==> src/rtl/parity_rx.sv <==
// -----------------------------------------------------------------------------
// parity_rx -- serial frame receiver with parity check.
//
// A frame is DATA_W data bits (MSB first) followed by one parity bit. There are
// no start/stop bits; framing comes only from counting qualified bits.
// Parity is checked over the data bits plus the parity bit. ODD_PARITY=0 means
// an even total is expected, and ODD_PARITY=1 means an odd total is expected.
//
// Handshake: bit_in is consumed on every rising edge where bit_valid=1. There is
// no back-pressure. bit_valid=0 freezes all frame state for any number of cycles.
// data_valid is a one-cycle pulse in the cycle after the parity bit is sampled.
// A bit offered during that pulse starts the next frame.
//
// Ports:
//   clk         rising-edge clock
//   rst         synchronous active-high reset
//   bit_in      serial data / parity bit
//   bit_valid   qualifies bit_in
//   clear_err   one-cycle request to zero err_count
//   data_out    data of the last completed frame (held)
//   data_valid  one-cycle frame-complete pulse
//   parity_err  parity result of the last frame (held)
//   err_count   saturating count of frames with a parity error
//   busy        high while a frame is partially received
//   dbg_state   current FSM state (0=IDLE, 1=DATA, 2=PARITY)
// -----------------------------------------------------------------------------
module parity_rx #(
    parameter int DATA_W     = 8,
    parameter bit ODD_PARITY = 1'b0
) (
    input  logic              clk,
    input  logic              rst,
    input  logic              bit_in,
    input  logic              bit_valid,
    input  logic              clear_err,
    output logic [DATA_W-1:0] data_out,
    output logic              data_valid,
    output logic              parity_err,
    output logic [7:0]        err_count,
    output logic              busy,
    output logic [1:0]        dbg_state
);

    localparam int CNT_W = $clog2(DATA_W + 1);

    typedef enum logic [1:0] {
        IDLE   = 2'd0,
        DATA   = 2'd1,
        PARITY = 2'd2
    } state_e;

    state_e             state_q, state_d;
    logic [CNT_W-1:0]   cnt_q, cnt_d;
    logic [DATA_W-1:0]  shift_q, shift_d;
    logic               par_q, par_d;
    logic [DATA_W-1:0]  data_out_q, data_out_d;
    logic               data_valid_q, data_valid_d;
    logic               parity_err_q, parity_err_d;
    logic [7:0]         err_count_q, err_count_d;

    logic               par_fail;
    logic               err_done;

    // Total parity over the data bits plus the parity bit, compared with the expected sense.
    assign par_fail = ((par_q ^ bit_in) != ODD_PARITY);
    assign err_done = (state_q == PARITY) && bit_valid && par_fail;

    always_comb begin
        state_d      = state_q;
        cnt_d        = cnt_q;
        shift_d      = shift_q;
        par_d        = par_q;
        data_out_d   = data_out_q;
        data_valid_d = 1'b0;
        parity_err_d = parity_err_q;
        err_count_d  = err_count_q;

        case (state_q)
            IDLE: begin
                if (bit_valid) begin
                    shift_d = {shift_q[DATA_W-2:0], bit_in};
                    cnt_d   = CNT_W'(1);
                    par_d   = bit_in;
                    state_d = DATA;
                end
            end
            DATA: begin
                if (bit_valid) begin
                    shift_d = {shift_q[DATA_W-2:0], bit_in};
                    cnt_d   = cnt_q + CNT_W'(1);
                    par_d   = par_q ^ bit_in;
                    // This bit is the DATA_W-th one when the count is DATA_W-1 before it.
                    if (cnt_q == CNT_W'(DATA_W - 1)) begin
                        state_d = PARITY;
                    end
                end
            end
            PARITY: begin
                if (bit_valid) begin
                    state_d      = IDLE;
                    cnt_d        = '0;
                    par_d        = 1'b0;
                    data_out_d   = shift_q;
                    parity_err_d = par_fail;
                    data_valid_d = 1'b1;
                end
            end
            default: begin
                state_d = IDLE;
            end
        endcase

        // A clear that coincides with an error frame leaves a count of one.
        if (clear_err) begin
            err_count_d = err_done ? 8'd1 : 8'd0;
        end else if (err_done && (err_count_q != 8'hFF)) begin
            err_count_d = err_count_q + 8'd1;
        end
    end

    always_ff @(posedge clk) begin
        if (rst) begin
            state_q      <= IDLE;
            cnt_q        <= '0;
            shift_q      <= '0;
            par_q        <= 1'b0;
            data_out_q   <= '0;
            data_valid_q <= 1'b0;
            parity_err_q <= 1'b0;
            err_count_q  <= 8'd0;
        end else begin
            state_q      <= state_d;
            cnt_q        <= cnt_d;
            shift_q      <= shift_d;
            par_q        <= par_d;
            data_out_q   <= data_out_d;
            data_valid_q <= data_valid_d;
            parity_err_q <= parity_err_d;
            err_count_q  <= err_count_d;
        end
    end

    assign data_out   = data_out_q;
    assign data_valid = data_valid_q;
    assign parity_err = parity_err_q;
    assign err_count  = err_count_q;
    assign busy       = (state_q != IDLE);
    assign dbg_state  = state_q;

endmodule

==> config.mk <==
export PLATFORM = asap7
export DESIGN_NAME = parity_rx
export DESIGN_NICKNAME = d
export VERILOG_FILES = /design/src/rtl/parity_rx.sv
export SDC_FILE = /design/constraint.sdc
export NUM_CORES = 1
export LEC_CHECK = 0
export ABC_AREA = 0
export BUFFER_PORTS_ARGS = -buffer_cell BUFx2_ASAP7_75t_R
export CAP_MARGIN = 40
export CORE_MARGIN = 1
export CORE_UTILIZATION = 56
export CORNER = BC
export CTS_BUF_LIST = BUFx8_ASAP7_75t_R BUFx16f_ASAP7_75t_R
export CTS_CLUSTER_SIZE = 14
export DETAILED_ROUTE_END_ITERATION = 7
export PLACE_DENSITY = 0.82
export SYNTH_ARGS = -nofsm -noshare
export SYNTH_HDL_FRONTEND = slang
export SYNTH_SLANG_ARGS = --single-unit
export TNS_END_PERCENT = 20
==> constraint.sdc <==
# times in ps, capacitances in fF
create_clock -name clk -period 180 [get_ports clk]
set_input_delay 9 -clock clk [delete_from_list [all_inputs] [get_ports clk]]
set_output_delay 9 -clock clk [all_outputs]
set_load 3 [all_outputs]
==> results of run 1 <==
==> power by group <==
part	internal [µW]	total (µW)	switching [µW]
clock	154	254	100
combinational	23.6	51.9	28.3
sequential	285	291	6.38
==> layout make-up <==
cell class | instances | area share
clock buffers | 6 | 0.0388
clock inverters | 2 | 0.00431
inverters | 33 | 0.0544
multi-input cells | 102 | 0.400
flip-flops and latches | 33 | 0.355
well taps | 46 | 0.0495
repair buffers | 35 | 0.0980
==> stage by stage <==
| stage | util | worst slack [ps] | area, µm² | std cells | total power [µW] |
|---|---|---|---|---|---|
| finish | 0.690 | 19.7 | 27.1 | 257 | 598 |
| global route | 0.690 | 16.0 | 27.1 | 257 | 610 |
| CTS | 0.690 | 20.2 | 27.1 | 257 | 599 |
| detailed placement | 0.655 | 21.7 | 25.7 | 246 | 350 |
| global placement | 0.655 | 24.4 | 25.7 | 246 | 349 |
| floorplan | - | 17.9 | 22.8 | 178 | 343 |
==> per-layer routing <==
metal / GRT usage / share of wire / up-vias
M1: - / - / 656
M6: 0 / 0 / 0
M5: 0.0265 / 0.034 / 0
M7: 0 / 0 / -
M4: 0.0354 / 0.085 / 19
M2: 0.147 / 0.38 / 855
M3: 0.141 / 0.49 / 66
==> critical path, cell delays in order (launching register included) <==
cell and delay (ps):
DFFHQNx1 40, OR4x2 42, OR3x2 31, OR4x1 28, AND3x2 14
==> timing repair <==
action | 4_1_cts | 5_1_grt
hold buffers | 3 | 0
hold endpoints to repair | 5 | 0
gates resized for setup | 0 | 0
==> how the worst max path moves through the flow <==
stage                 startpoint  slack (ps)            to
finish              err_count[2]          20  err_count[6]
global route        err_count[3]          16  err_count[6]
CTS                 err_count[2]          20  err_count[6]
detailed placement  err_count[2]          22  err_count[6]
global placement    err_count[3]          24  err_count[7]
floorplan           err_count[0]          18  err_count[7]
==> sequential cells by signal, summed over array words and instances (netlist names) <==
register and flops:
cnt_q 4, data_out 8, data_valid 1, dbg_state 2, err_count 8, par_q 1
parity_err 1, shift_q 8
==> cells in the mapped netlist (all sizes together) <==
library cell  number
AND2               5
AND3               9
AND5               1
AO21               3
AO31               2
AOI21              3
BUF               10
DFFHQN            33
INV               33
NAND2             15
NAND3              1
NOR2               7
NOR3               1
OA21               6
OA211             20
OA22               1
OAI21              4
OR2                2
OR3               15
OR4                4
OR5                1
XNOR2              2
==> cell families (layout without fill, tap and decap cells) <==
group | after synthesis | count (layout) | synth area share
simple gates | 61 | 61 | 0.258
buf+inv | 43 | 76 | 0.102
compound gates | 39 | 39 | 0.204
flops | 33 | 33 | 0.423
xor+xnor | 2 | 2 | 0.0141
==> results.py, run 1 <==
metrics = {
    "grt": {
        "grt_max_degree": 20,
        "grt_pass1_wl_um": 631,
        "grt_usage": 0.0713,
        "grt_pass1_vias": 1515,
        "overflow": 0,
    },
    "clocking": {
        "clk_path_buf_depth": 2,
        "clk_pin_slew_ps": 11,
        "htreeDepth": 2,
        "clk_latency_ps": 36,
        "cts_tree": "built",
        "cts-buffers-inserted": 5,
        "post-cts-setup-buffers": 0,
        "cts_root_buffer": "BUFx8",
        "cts.sink_count": 33,
    },
    "timing": {
        "rsz0062_at_grt": "no",
        "timing.final.crit_period_ps": 160,
        "slew_violations": 0,
        "setup_viol": 0,
        "finalClockSkew_ps": 1.38,
        "tightest_slew_ps": 45.6,
        "max_freq_mhz": 6240,
        "whs_ps": 0.343,
        "fin_crit_sh": 0.891,
        "setup_tns_ps": 0,
        "hold_viol": 0,
        "relSlewSlack": 0.858,
    },
    "final_layout": {
        "nFillCells": 212,
        "area_delta_synth_final_pct": 18.9,
        "final_common_cell": "DFFHQNx1",
        "final_cell_mix": "DFFHQNx1, INVx1, BUFx2, OA211x2",
        "nets": 215,
        "regArea_um2": 9.62,
        "multiInputGateArea_um2": 10.8,
        "diodes": 0,
        "drive_above_1_share": 0.417,
    },
    "die": {
        "initial_core_util": 0.580,
        "core_area_um2": 39.2,
        "die_w_um": 8.38,
        "rows": 23,
        "boundaryPins": 26,
        "dieArea_um2": 70.2,
        "die_h_um": 8.38,
    },
    "routing": {
        "wirelength_um": 378,
        "m4WireLength_um": 32,
        "drtAntennaViolNets": 0,
        "firstDrtPassIters": 2,
        "wl_m2_um": 145,
        "via_count": 1596,
        "vias_per_cell": 6.21,
        "avgRoutedWirePerCell_um": 1.47,
        "drc": 0,
        "dr.first_iter.drc_count": 31,
        "wl_m3_um": 186,
    },
    "setup_path": {
        "worstPathArrival_ps": 191,
        "path_class": "flop to flop",
        "r2r_end": "err_count[6]",
        "cp_max_fo": 6,
        "crit_path_end_kind": "flop",
        "rrSetupSlack_ps": 20,
        "reg2reg_depth": 4,
        "crit_required_ps": 211,
        "r2r-start": "err_count[2]",
        "start_kind": "flop",
    },
    "hold_path": {
        "hp-class": "input pin to flop",
        "whs_endpoint": "dbg_state[1]",
        "hold_depth": 3,
        "hold_start": "rst",
    },
    "power": {
        "p_per_area_nw_per_um2": 22100,
        "peakVddDrop_mv": 6.91,
        "leakage_uw": 0.0175,
    },
    "logic_synthesis": {
        "avgSynthCellArea_um2": 0.128,
        "yosysTopAreaCellShare": 0.423,
        "synth_area_leaders": "DFFHQNx1, OA211x2, INVx1",
        "yosysWarnings": 1,
        "yosysUniqueCellTypes": 30,
        "syn-cell-area_um2": 22.8,
        "synth_cells": 178,
        "synth_top_area_cell": "DFFHQNx1",
        "yosysSeqAreaShare": 0.423,
        "syn-num-nets": 183,
        "ys_seq_elements": 33,
    },
    "run": {
        "maxCapViolations": 0,
    },
    "placement": {
        "dpl.hpwl_um": 276,
        "place.gp.congestion": 0.489,
        "io_buffers": 25,
    },
    "outcome": {
        "outcome": "completed",
    },
}
Note: power is estimated with default switching activity, not from simulation.
==> inputs of run 2 (changes only) <==
--- a/config.mk
+++ b/config.mk
@@ -8,6 +8,7 @@
 export ABC_AREA = 0
 export BUFFER_PORTS_ARGS = -buffer_cell BUFx2_ASAP7_75t_R
 export CAP_MARGIN = 40
+export CORE_ASPECT_RATIO = 1.1
 export CORE_MARGIN = 1
 export CORE_UTILIZATION = 56
 export CORNER = BC
@@ -15,6 +16,7 @@
 export CTS_CLUSTER_SIZE = 14
 export DETAILED_ROUTE_END_ITERATION = 7
 export PLACE_DENSITY = 0.82
+export RECOVER_POWER = 50
 export SYNTH_ARGS = -nofsm -noshare
 export SYNTH_HDL_FRONTEND = slang
 export SYNTH_SLANG_ARGS = --single-unit
==> run 2 against run 1 <==
Worst hold slack better by 2.4 ps. Clock power hardly changed. Critical path type unchanged. Non-clock buffer count increased by 2.
==> results.py, run 2 (same netlist as run 1, synthesis figures left out) <==
metrics = {
    "outcome": {
        "outcome": "completed",
    },
    "die": {
        "die_w_um": 8.08,
        "die_h_um": 8.69,
        "rows": 24,
        "core_area_um2": 39.2,
        "dieArea_um2": 70.2,
        "boundaryPins": 26,
        "initial_core_util": 0.581,
    },
    "routing": {
        "dr.first_iter.drc_count": 50,
        "vias_per_cell": 6.15,
        "drc": 0,
        "drtAntennaViolNets": 0,
        "avgRoutedWirePerCell_um": 1.49,
        "firstDrtPassIters": 4,
        "wirelength_um": 388,
        "via_count": 1605,
    },
    "power": {
        "switchingPower_uw": 136,
        "p_int_uw": 463,
        "clock_power_share": 0.426,
        "peakVddDrop_mv": 5.35,
        "swShare": 0.227,
        "leakage_uw": 0.0175,
        "p_comb_frac": 0.087,
        "sequentialPowerShare": 0.487,
        "p_per_area_nw_per_um2": 22000,
    },
    "placement": {
        "io_buffers": 25,
        "placed_area_um2": 25.9,
        "dpl.hpwl_um": 287,
        "dp_worst_setup_slack_ps": 22.5,
        "place.gp.congestion": 0.485,
    },
    "final_layout": {
        "drive_above_1_share": 0.418,
        "nets": 217,
        "area_delta_synth_final_pct": 19.6,
        "finalInstanceArea_um2": 27.2,
        "fin_util": 0.695,
        "nFillCells": 210,
        "final_cell_mix": "INVx1, DFFHQNx1, BUFx2, OA211x2",
        "diodes": 0,
    },
    "timing": {
        "rsz0062_at_grt": "no",
        "timing.final.ws_setup_ps": 19.1,
        "hold_viol": 0,
        "timing.final.crit_period_ps": 161,
        "max_freq_mhz": 6220,
        "slew_violations": 0,
        "setup_tns_ps": 0,
        "fin_crit_sh": 0.894,
        "finalClockSkew_ps": 1.37,
        "setup_viol": 0,
        "tightest_slew_ps": 53.6,
        "relSlewSlack": 0.833,
    },
    "setup_path": {
        "cp_max_fo": 11,
        "r2r_end": "err_count[0]",
        "crit_path_end": "err_count[0]",
        "path_class": "flop to flop",
        "crit_path_end_kind": "flop",
        "reg2reg_depth": 4,
        "crit_required_ps": 212,
        "r2r-start": "dbg_state[1]",
        "worstPathArrival_ps": 193,
        "crit_start": "dbg_state[1]",
        "rrSetupSlack_ps": 19,
        "start_kind": "flop",
    },
    "clocking": {
        "htreeDepth": 2,
        "clk_latency_ps": 35,
        "cts.sink_count": 33,
        "clk_pin_slew_ps": 11,
        "cts-buffers-inserted": 5,
        "cts_tree": "built",
        "cts_root_buffer": "BUFx8",
        "clk_path_buf_depth": 2,
        "post-cts-setup-buffers": 0,
        "ctsResizeCount": 0,
    },
    "grt": {
        "grt_pass1_vias": 1579,
        "grt_max_degree": 18,
        "gr-usage-m3": 0.154,
        "grt_usage": 0.0733,
        "grt.m2_usage": 0.146,
        "grt_pass1_wl_um": 670,
        "use_m4": 0.0309,
        "overflow": 0,
        "top_usage_layer": "M3",
    },
    "hold_path": {
        "hp-class": "input pin to flop",
    },
    "run": {
        "maxCapViolations": 0,
    },
}
-- run 2: worst min path at each step --
stage,endpoint,startpoint,slack (ps),depth (start not counted)
3_5_place_dp,dbg_state[1],rst,26,2
2_1_floorplan,err_count[4],clear_err,16,2
4_1_cts,cnt_q[0],rst,1,3
6_report,cnt_q[0],rst,3,3
3_3_place_gp,dbg_state[1],rst,25,2
5_1_grt,cnt_q[0],rst,1,3
-- run 2: critical path, cell delays in order (launching register included) --
cell and delay, ps:
DFFHQNx1 49, INVx1 27, AND2x2 33, OA211x2 31, OA21x2 17
-- run 2: timing repair --
item                                   4_1_cts  5_1_grt
setup endpoints to repair                    0        0
endpoints found under the hold margin        5        0
hold buffers                                 4        0
-- run 2: power groups by stage --
stage | sequential [µW] | clock, µW | combinational, µW
6_report | 291 | 255 | 52.2
5_1_grt | 292 | 264 | 54.4
4_1_cts | 292 | 257 | 52.4
3_5_place_dp | 300 | 0 | 50.3
3_3_place_gp | 299 | 0 | 49.3
2_1_floorplan | 298 | 0 | 45.1
-- run 2: cell type report --
type	count	area, µm²	area share
Multi-Input combinational cell	102	10.8	0.398
Sequential cell	33	9.62	0.353
Inverter	33	1.46	0.0535
Timing Repair Buffer	37	2.76	0.101
Tap cell	48	1.40	0.0514
Clock buffer	6	1.05	0.0385
Clock inverter	2	0.117	0.00428
-- run 2: per-stage QoR --
step	std cells	total power, µW	hold WS, ps
after floorplan	178	343	16.3
after global placement	249	349	25.3
after detailed placement	249	350	25.9
after CTS	261	601	1.26
after global routing	261	610	1.37
final	261	599	2.78
-- run 2: per-layer routing --
layer	vias to the layer above	wire length (µm)
M1	659	-
M2	855	143
M3	74	199
M4	17	32
M5	0	12
M6	0	0
M7	-	0
==> inputs of run 3 (changes only) <==
==> config.mk (replaced) <==
export PLATFORM = asap7
export DESIGN_NAME = parity_rx
export DESIGN_NICKNAME = d
export VERILOG_FILES = /design/src/rtl/parity_rx.sv
export SDC_FILE = /design/constraint.sdc
export NUM_CORES = 1
export LEC_CHECK = 0
export ABC_AREA = 0
export CAP_MARGIN = 40
export CORE_MARGIN = 1
export CORE_UTILIZATION = 62
export CORNER = BC
export CTS_BUF_LIST = BUFx8_ASAP7_75t_R BUFx16f_ASAP7_75t_R
export CTS_CLUSTER_SIZE = 14
export DETAILED_ROUTE_END_ITERATION = 7
export DONT_BUFFER_PORTS = 1
export PLACE_DENSITY = 0.82
export SYNTH_ARGS = -nofsm -noshare
export SYNTH_HDL_FRONTEND = slang
export SYNTH_SLANG_ARGS = --single-unit
export TNS_END_PERCENT = 20
==> run 3 against run 2 <==
Clock skew is 0.15 ps higher. Final cell count fell by 8.0%. Combinational power is essentially flat. Critical path depth unchanged. Maximum frequency shrank 0.34%. Worst hold slack got worse by 0.43 ps. Global-route usage increased by 0.40 points. Sequential power is essentially flat.
==> results.py, run 3 (same netlist as run 1, synthesis figures left out) <==
metrics = {
    "outcome": {
        "outcome": "completed",
    },
    "routing": {
        "drc": 0,
        "avgRoutedWirePerCell_um": 1.55,
        "via_count": 1535,
        "wirelength_um": 373,
        "dr.first_iter.drc_count": 53,
        "vias_per_cell": 6.40,
        "drtAntennaViolNets": 0,
        "firstDrtPassIters": 4,
    },
    "setup_path": {
        "crit_start": "err_count[3]",
        "worstPathArrival_ps": 193,
        "slowest_stage": "OR4x2",
        "start_kind": "flop",
        "crit_path_end": "err_count[6]",
        "crit_path_end_kind": "flop",
        "crit_required_ps": 211,
        "path_cells": "OR4x2, OR3x2, OR4x1, AND3x2",
        "r2r-start": "err_count[3]",
        "cp_max_fo": 6,
        "rrSetupSlack_ps": 19,
        "critPathMaxStageDelay_ps": 42,
        "reg2reg_depth": 4,
        "path_class": "flop to flop",
        "r2r_end": "err_count[6]",
    },
    "grt": {
        "overflow": 0,
        "grt_pass1_wl_um": 650,
        "grt_max_degree": 20,
        "grt_pass1_vias": 1476,
        "grt_usage": 0.0773,
    },
    "final_layout": {
        "diodes": 0,
        "finalNonFillerCells": 240,
        "final_common_cell": "DFFHQNx1",
        "area_delta_synth_final_pct": 14.6,
        "drive_above_1_share": 0.378,
        "final_cell_mix": "DFFHQNx1, INVx1, OA211x2, NAND2x1, OR3x1",
        "nets": 200,
        "nFillCells": 179,
    },
    "timing": {
        "hold_viol": 0,
        "timing.final.ws_setup_ps": 18.6,
        "finalClockSkew_ps": 1.52,
        "setup_viol": 0,
        "fin_crit_sh": 0.897,
        "rsz0062_at_grt": "no",
        "max_freq_mhz": 6190,
        "slew_violations": 0,
        "setup_tns_ps": 0,
        "timing.final.crit_period_ps": 161,
        "relSlewSlack": 0.861,
        "tightest_slew_ps": 44.6,
    },
    "clocking": {
        "cts_tree": "built",
        "hold_buffers": 12,
        "cts.sink_count": 33,
        "post-cts-setup-buffers": 0,
        "clk_path_buf_depth": 2,
        "cts_root_buffer": "BUFx8",
        "ctsResizeCount": 0,
        "clk_pin_slew_ps": 11,
        "cts-buffers-inserted": 5,
        "htreeDepth": 2,
        "clk_latency_ps": 35,
    },
    "die": {
        "initial_core_util": 0.640,
        "core_area_um2": 35.6,
        "die_w_um": 8.06,
        "die_h_um": 8.06,
        "boundaryPins": 26,
        "rows": 22,
        "dieArea_um2": 65.0,
    },
    "power": {
        "leakage_uw": 0.0166,
        "p_per_area_nw_per_um2": 24000,
        "peakVddDrop_mv": 7.81,
    },
    "placement": {
        "io_buffers": 0,
        "dpl.hpwl_um": 273,
        "place_inst": 220,
        "place.gp.congestion": 0.514,
        "dp_worst_setup_slack_ps": 21.3,
    },
    "run": {
        "maxCapViolations": 0,
    },
    "hold_path": {
        "hp-class": "input pin to flop",
    },
}
-- run 3: changes by cell type in the layout (fill, tap and decap cells not counted), sizes merged --
cell / delta
BUF: -17
-- run 3: per-stage QoR --
| step | power (µW) | utilization | area (µm²) | hold slack (ps) |
|---|---|---|---|---|
| 6_report | 625 | 0.733 | 26.1 | 2.35 |
| 4_1_cts | 628 | 0.733 | 26.1 | 2.23 |
| 3_3_place_gp | 343 | 0.672 | 23.9 | 4.42 |
| 2_1_floorplan | 343 | - | 22.8 | 16.3 |
| 3_5_place_dp | 344 | 0.672 | 23.9 | 4.46 |
| 5_1_grt | 640 | 0.733 | 26.1 | 1.47 |
-- run 3: layer usage --
metal	routed length (µm)	track usage	vias up	part of all wire
M6	0	0	0	0
M5	14	0.0291	0	0.038
M4	38	0.0365	16	0.10
M1	-	-	625	-
M2	146	0.173	804	0.39
M3	174	0.142	90	0.47
M7	0	0	-	0
-- run 3: cell type report --
cell class                      count  area, µm²  area share
Tap cell                           44       1.28      0.0492
Inverter                           33       1.47      0.0564
Multi-Input combinational cell    102       10.8       0.415
Timing Repair Buffer               20       1.57      0.0603
Clock inverter                      2      0.117     0.00447
Sequential cell                    33       9.62       0.369
Clock buffer                        6       1.20      0.0458
-- run 3: power by group --
group | leakage (µW) | switching, µW | internal [µW] | total (µW)
Combinational | 0.0101 | 27.3 | 25.0 | 52.3
Clock | 0.00115 | 103 | 179 | 281
Sequential | 0.00540 | 6.59 | 285 | 292
Total | 0.0166 | 136 | 489 | 625
-- run 3: worst min-delay path by stage --
stage	from	cells past startpoint	to
6_report	bit_in	3	par_q
2_1_floorplan	clear_err	2	err_count[4]
3_5_place_dp	rst	1	dbg_state[1]
3_3_place_gp	rst	1	dbg_state[1]
5_1_grt	bit_in	3	par_q
4_1_cts	bit_in	3	par_q
-- run 3: critical path, delay by kind of cell (launching register included) --
kind | cells | cell delay (ps)
flops | 1 | 41
simple gates | 4 | 115
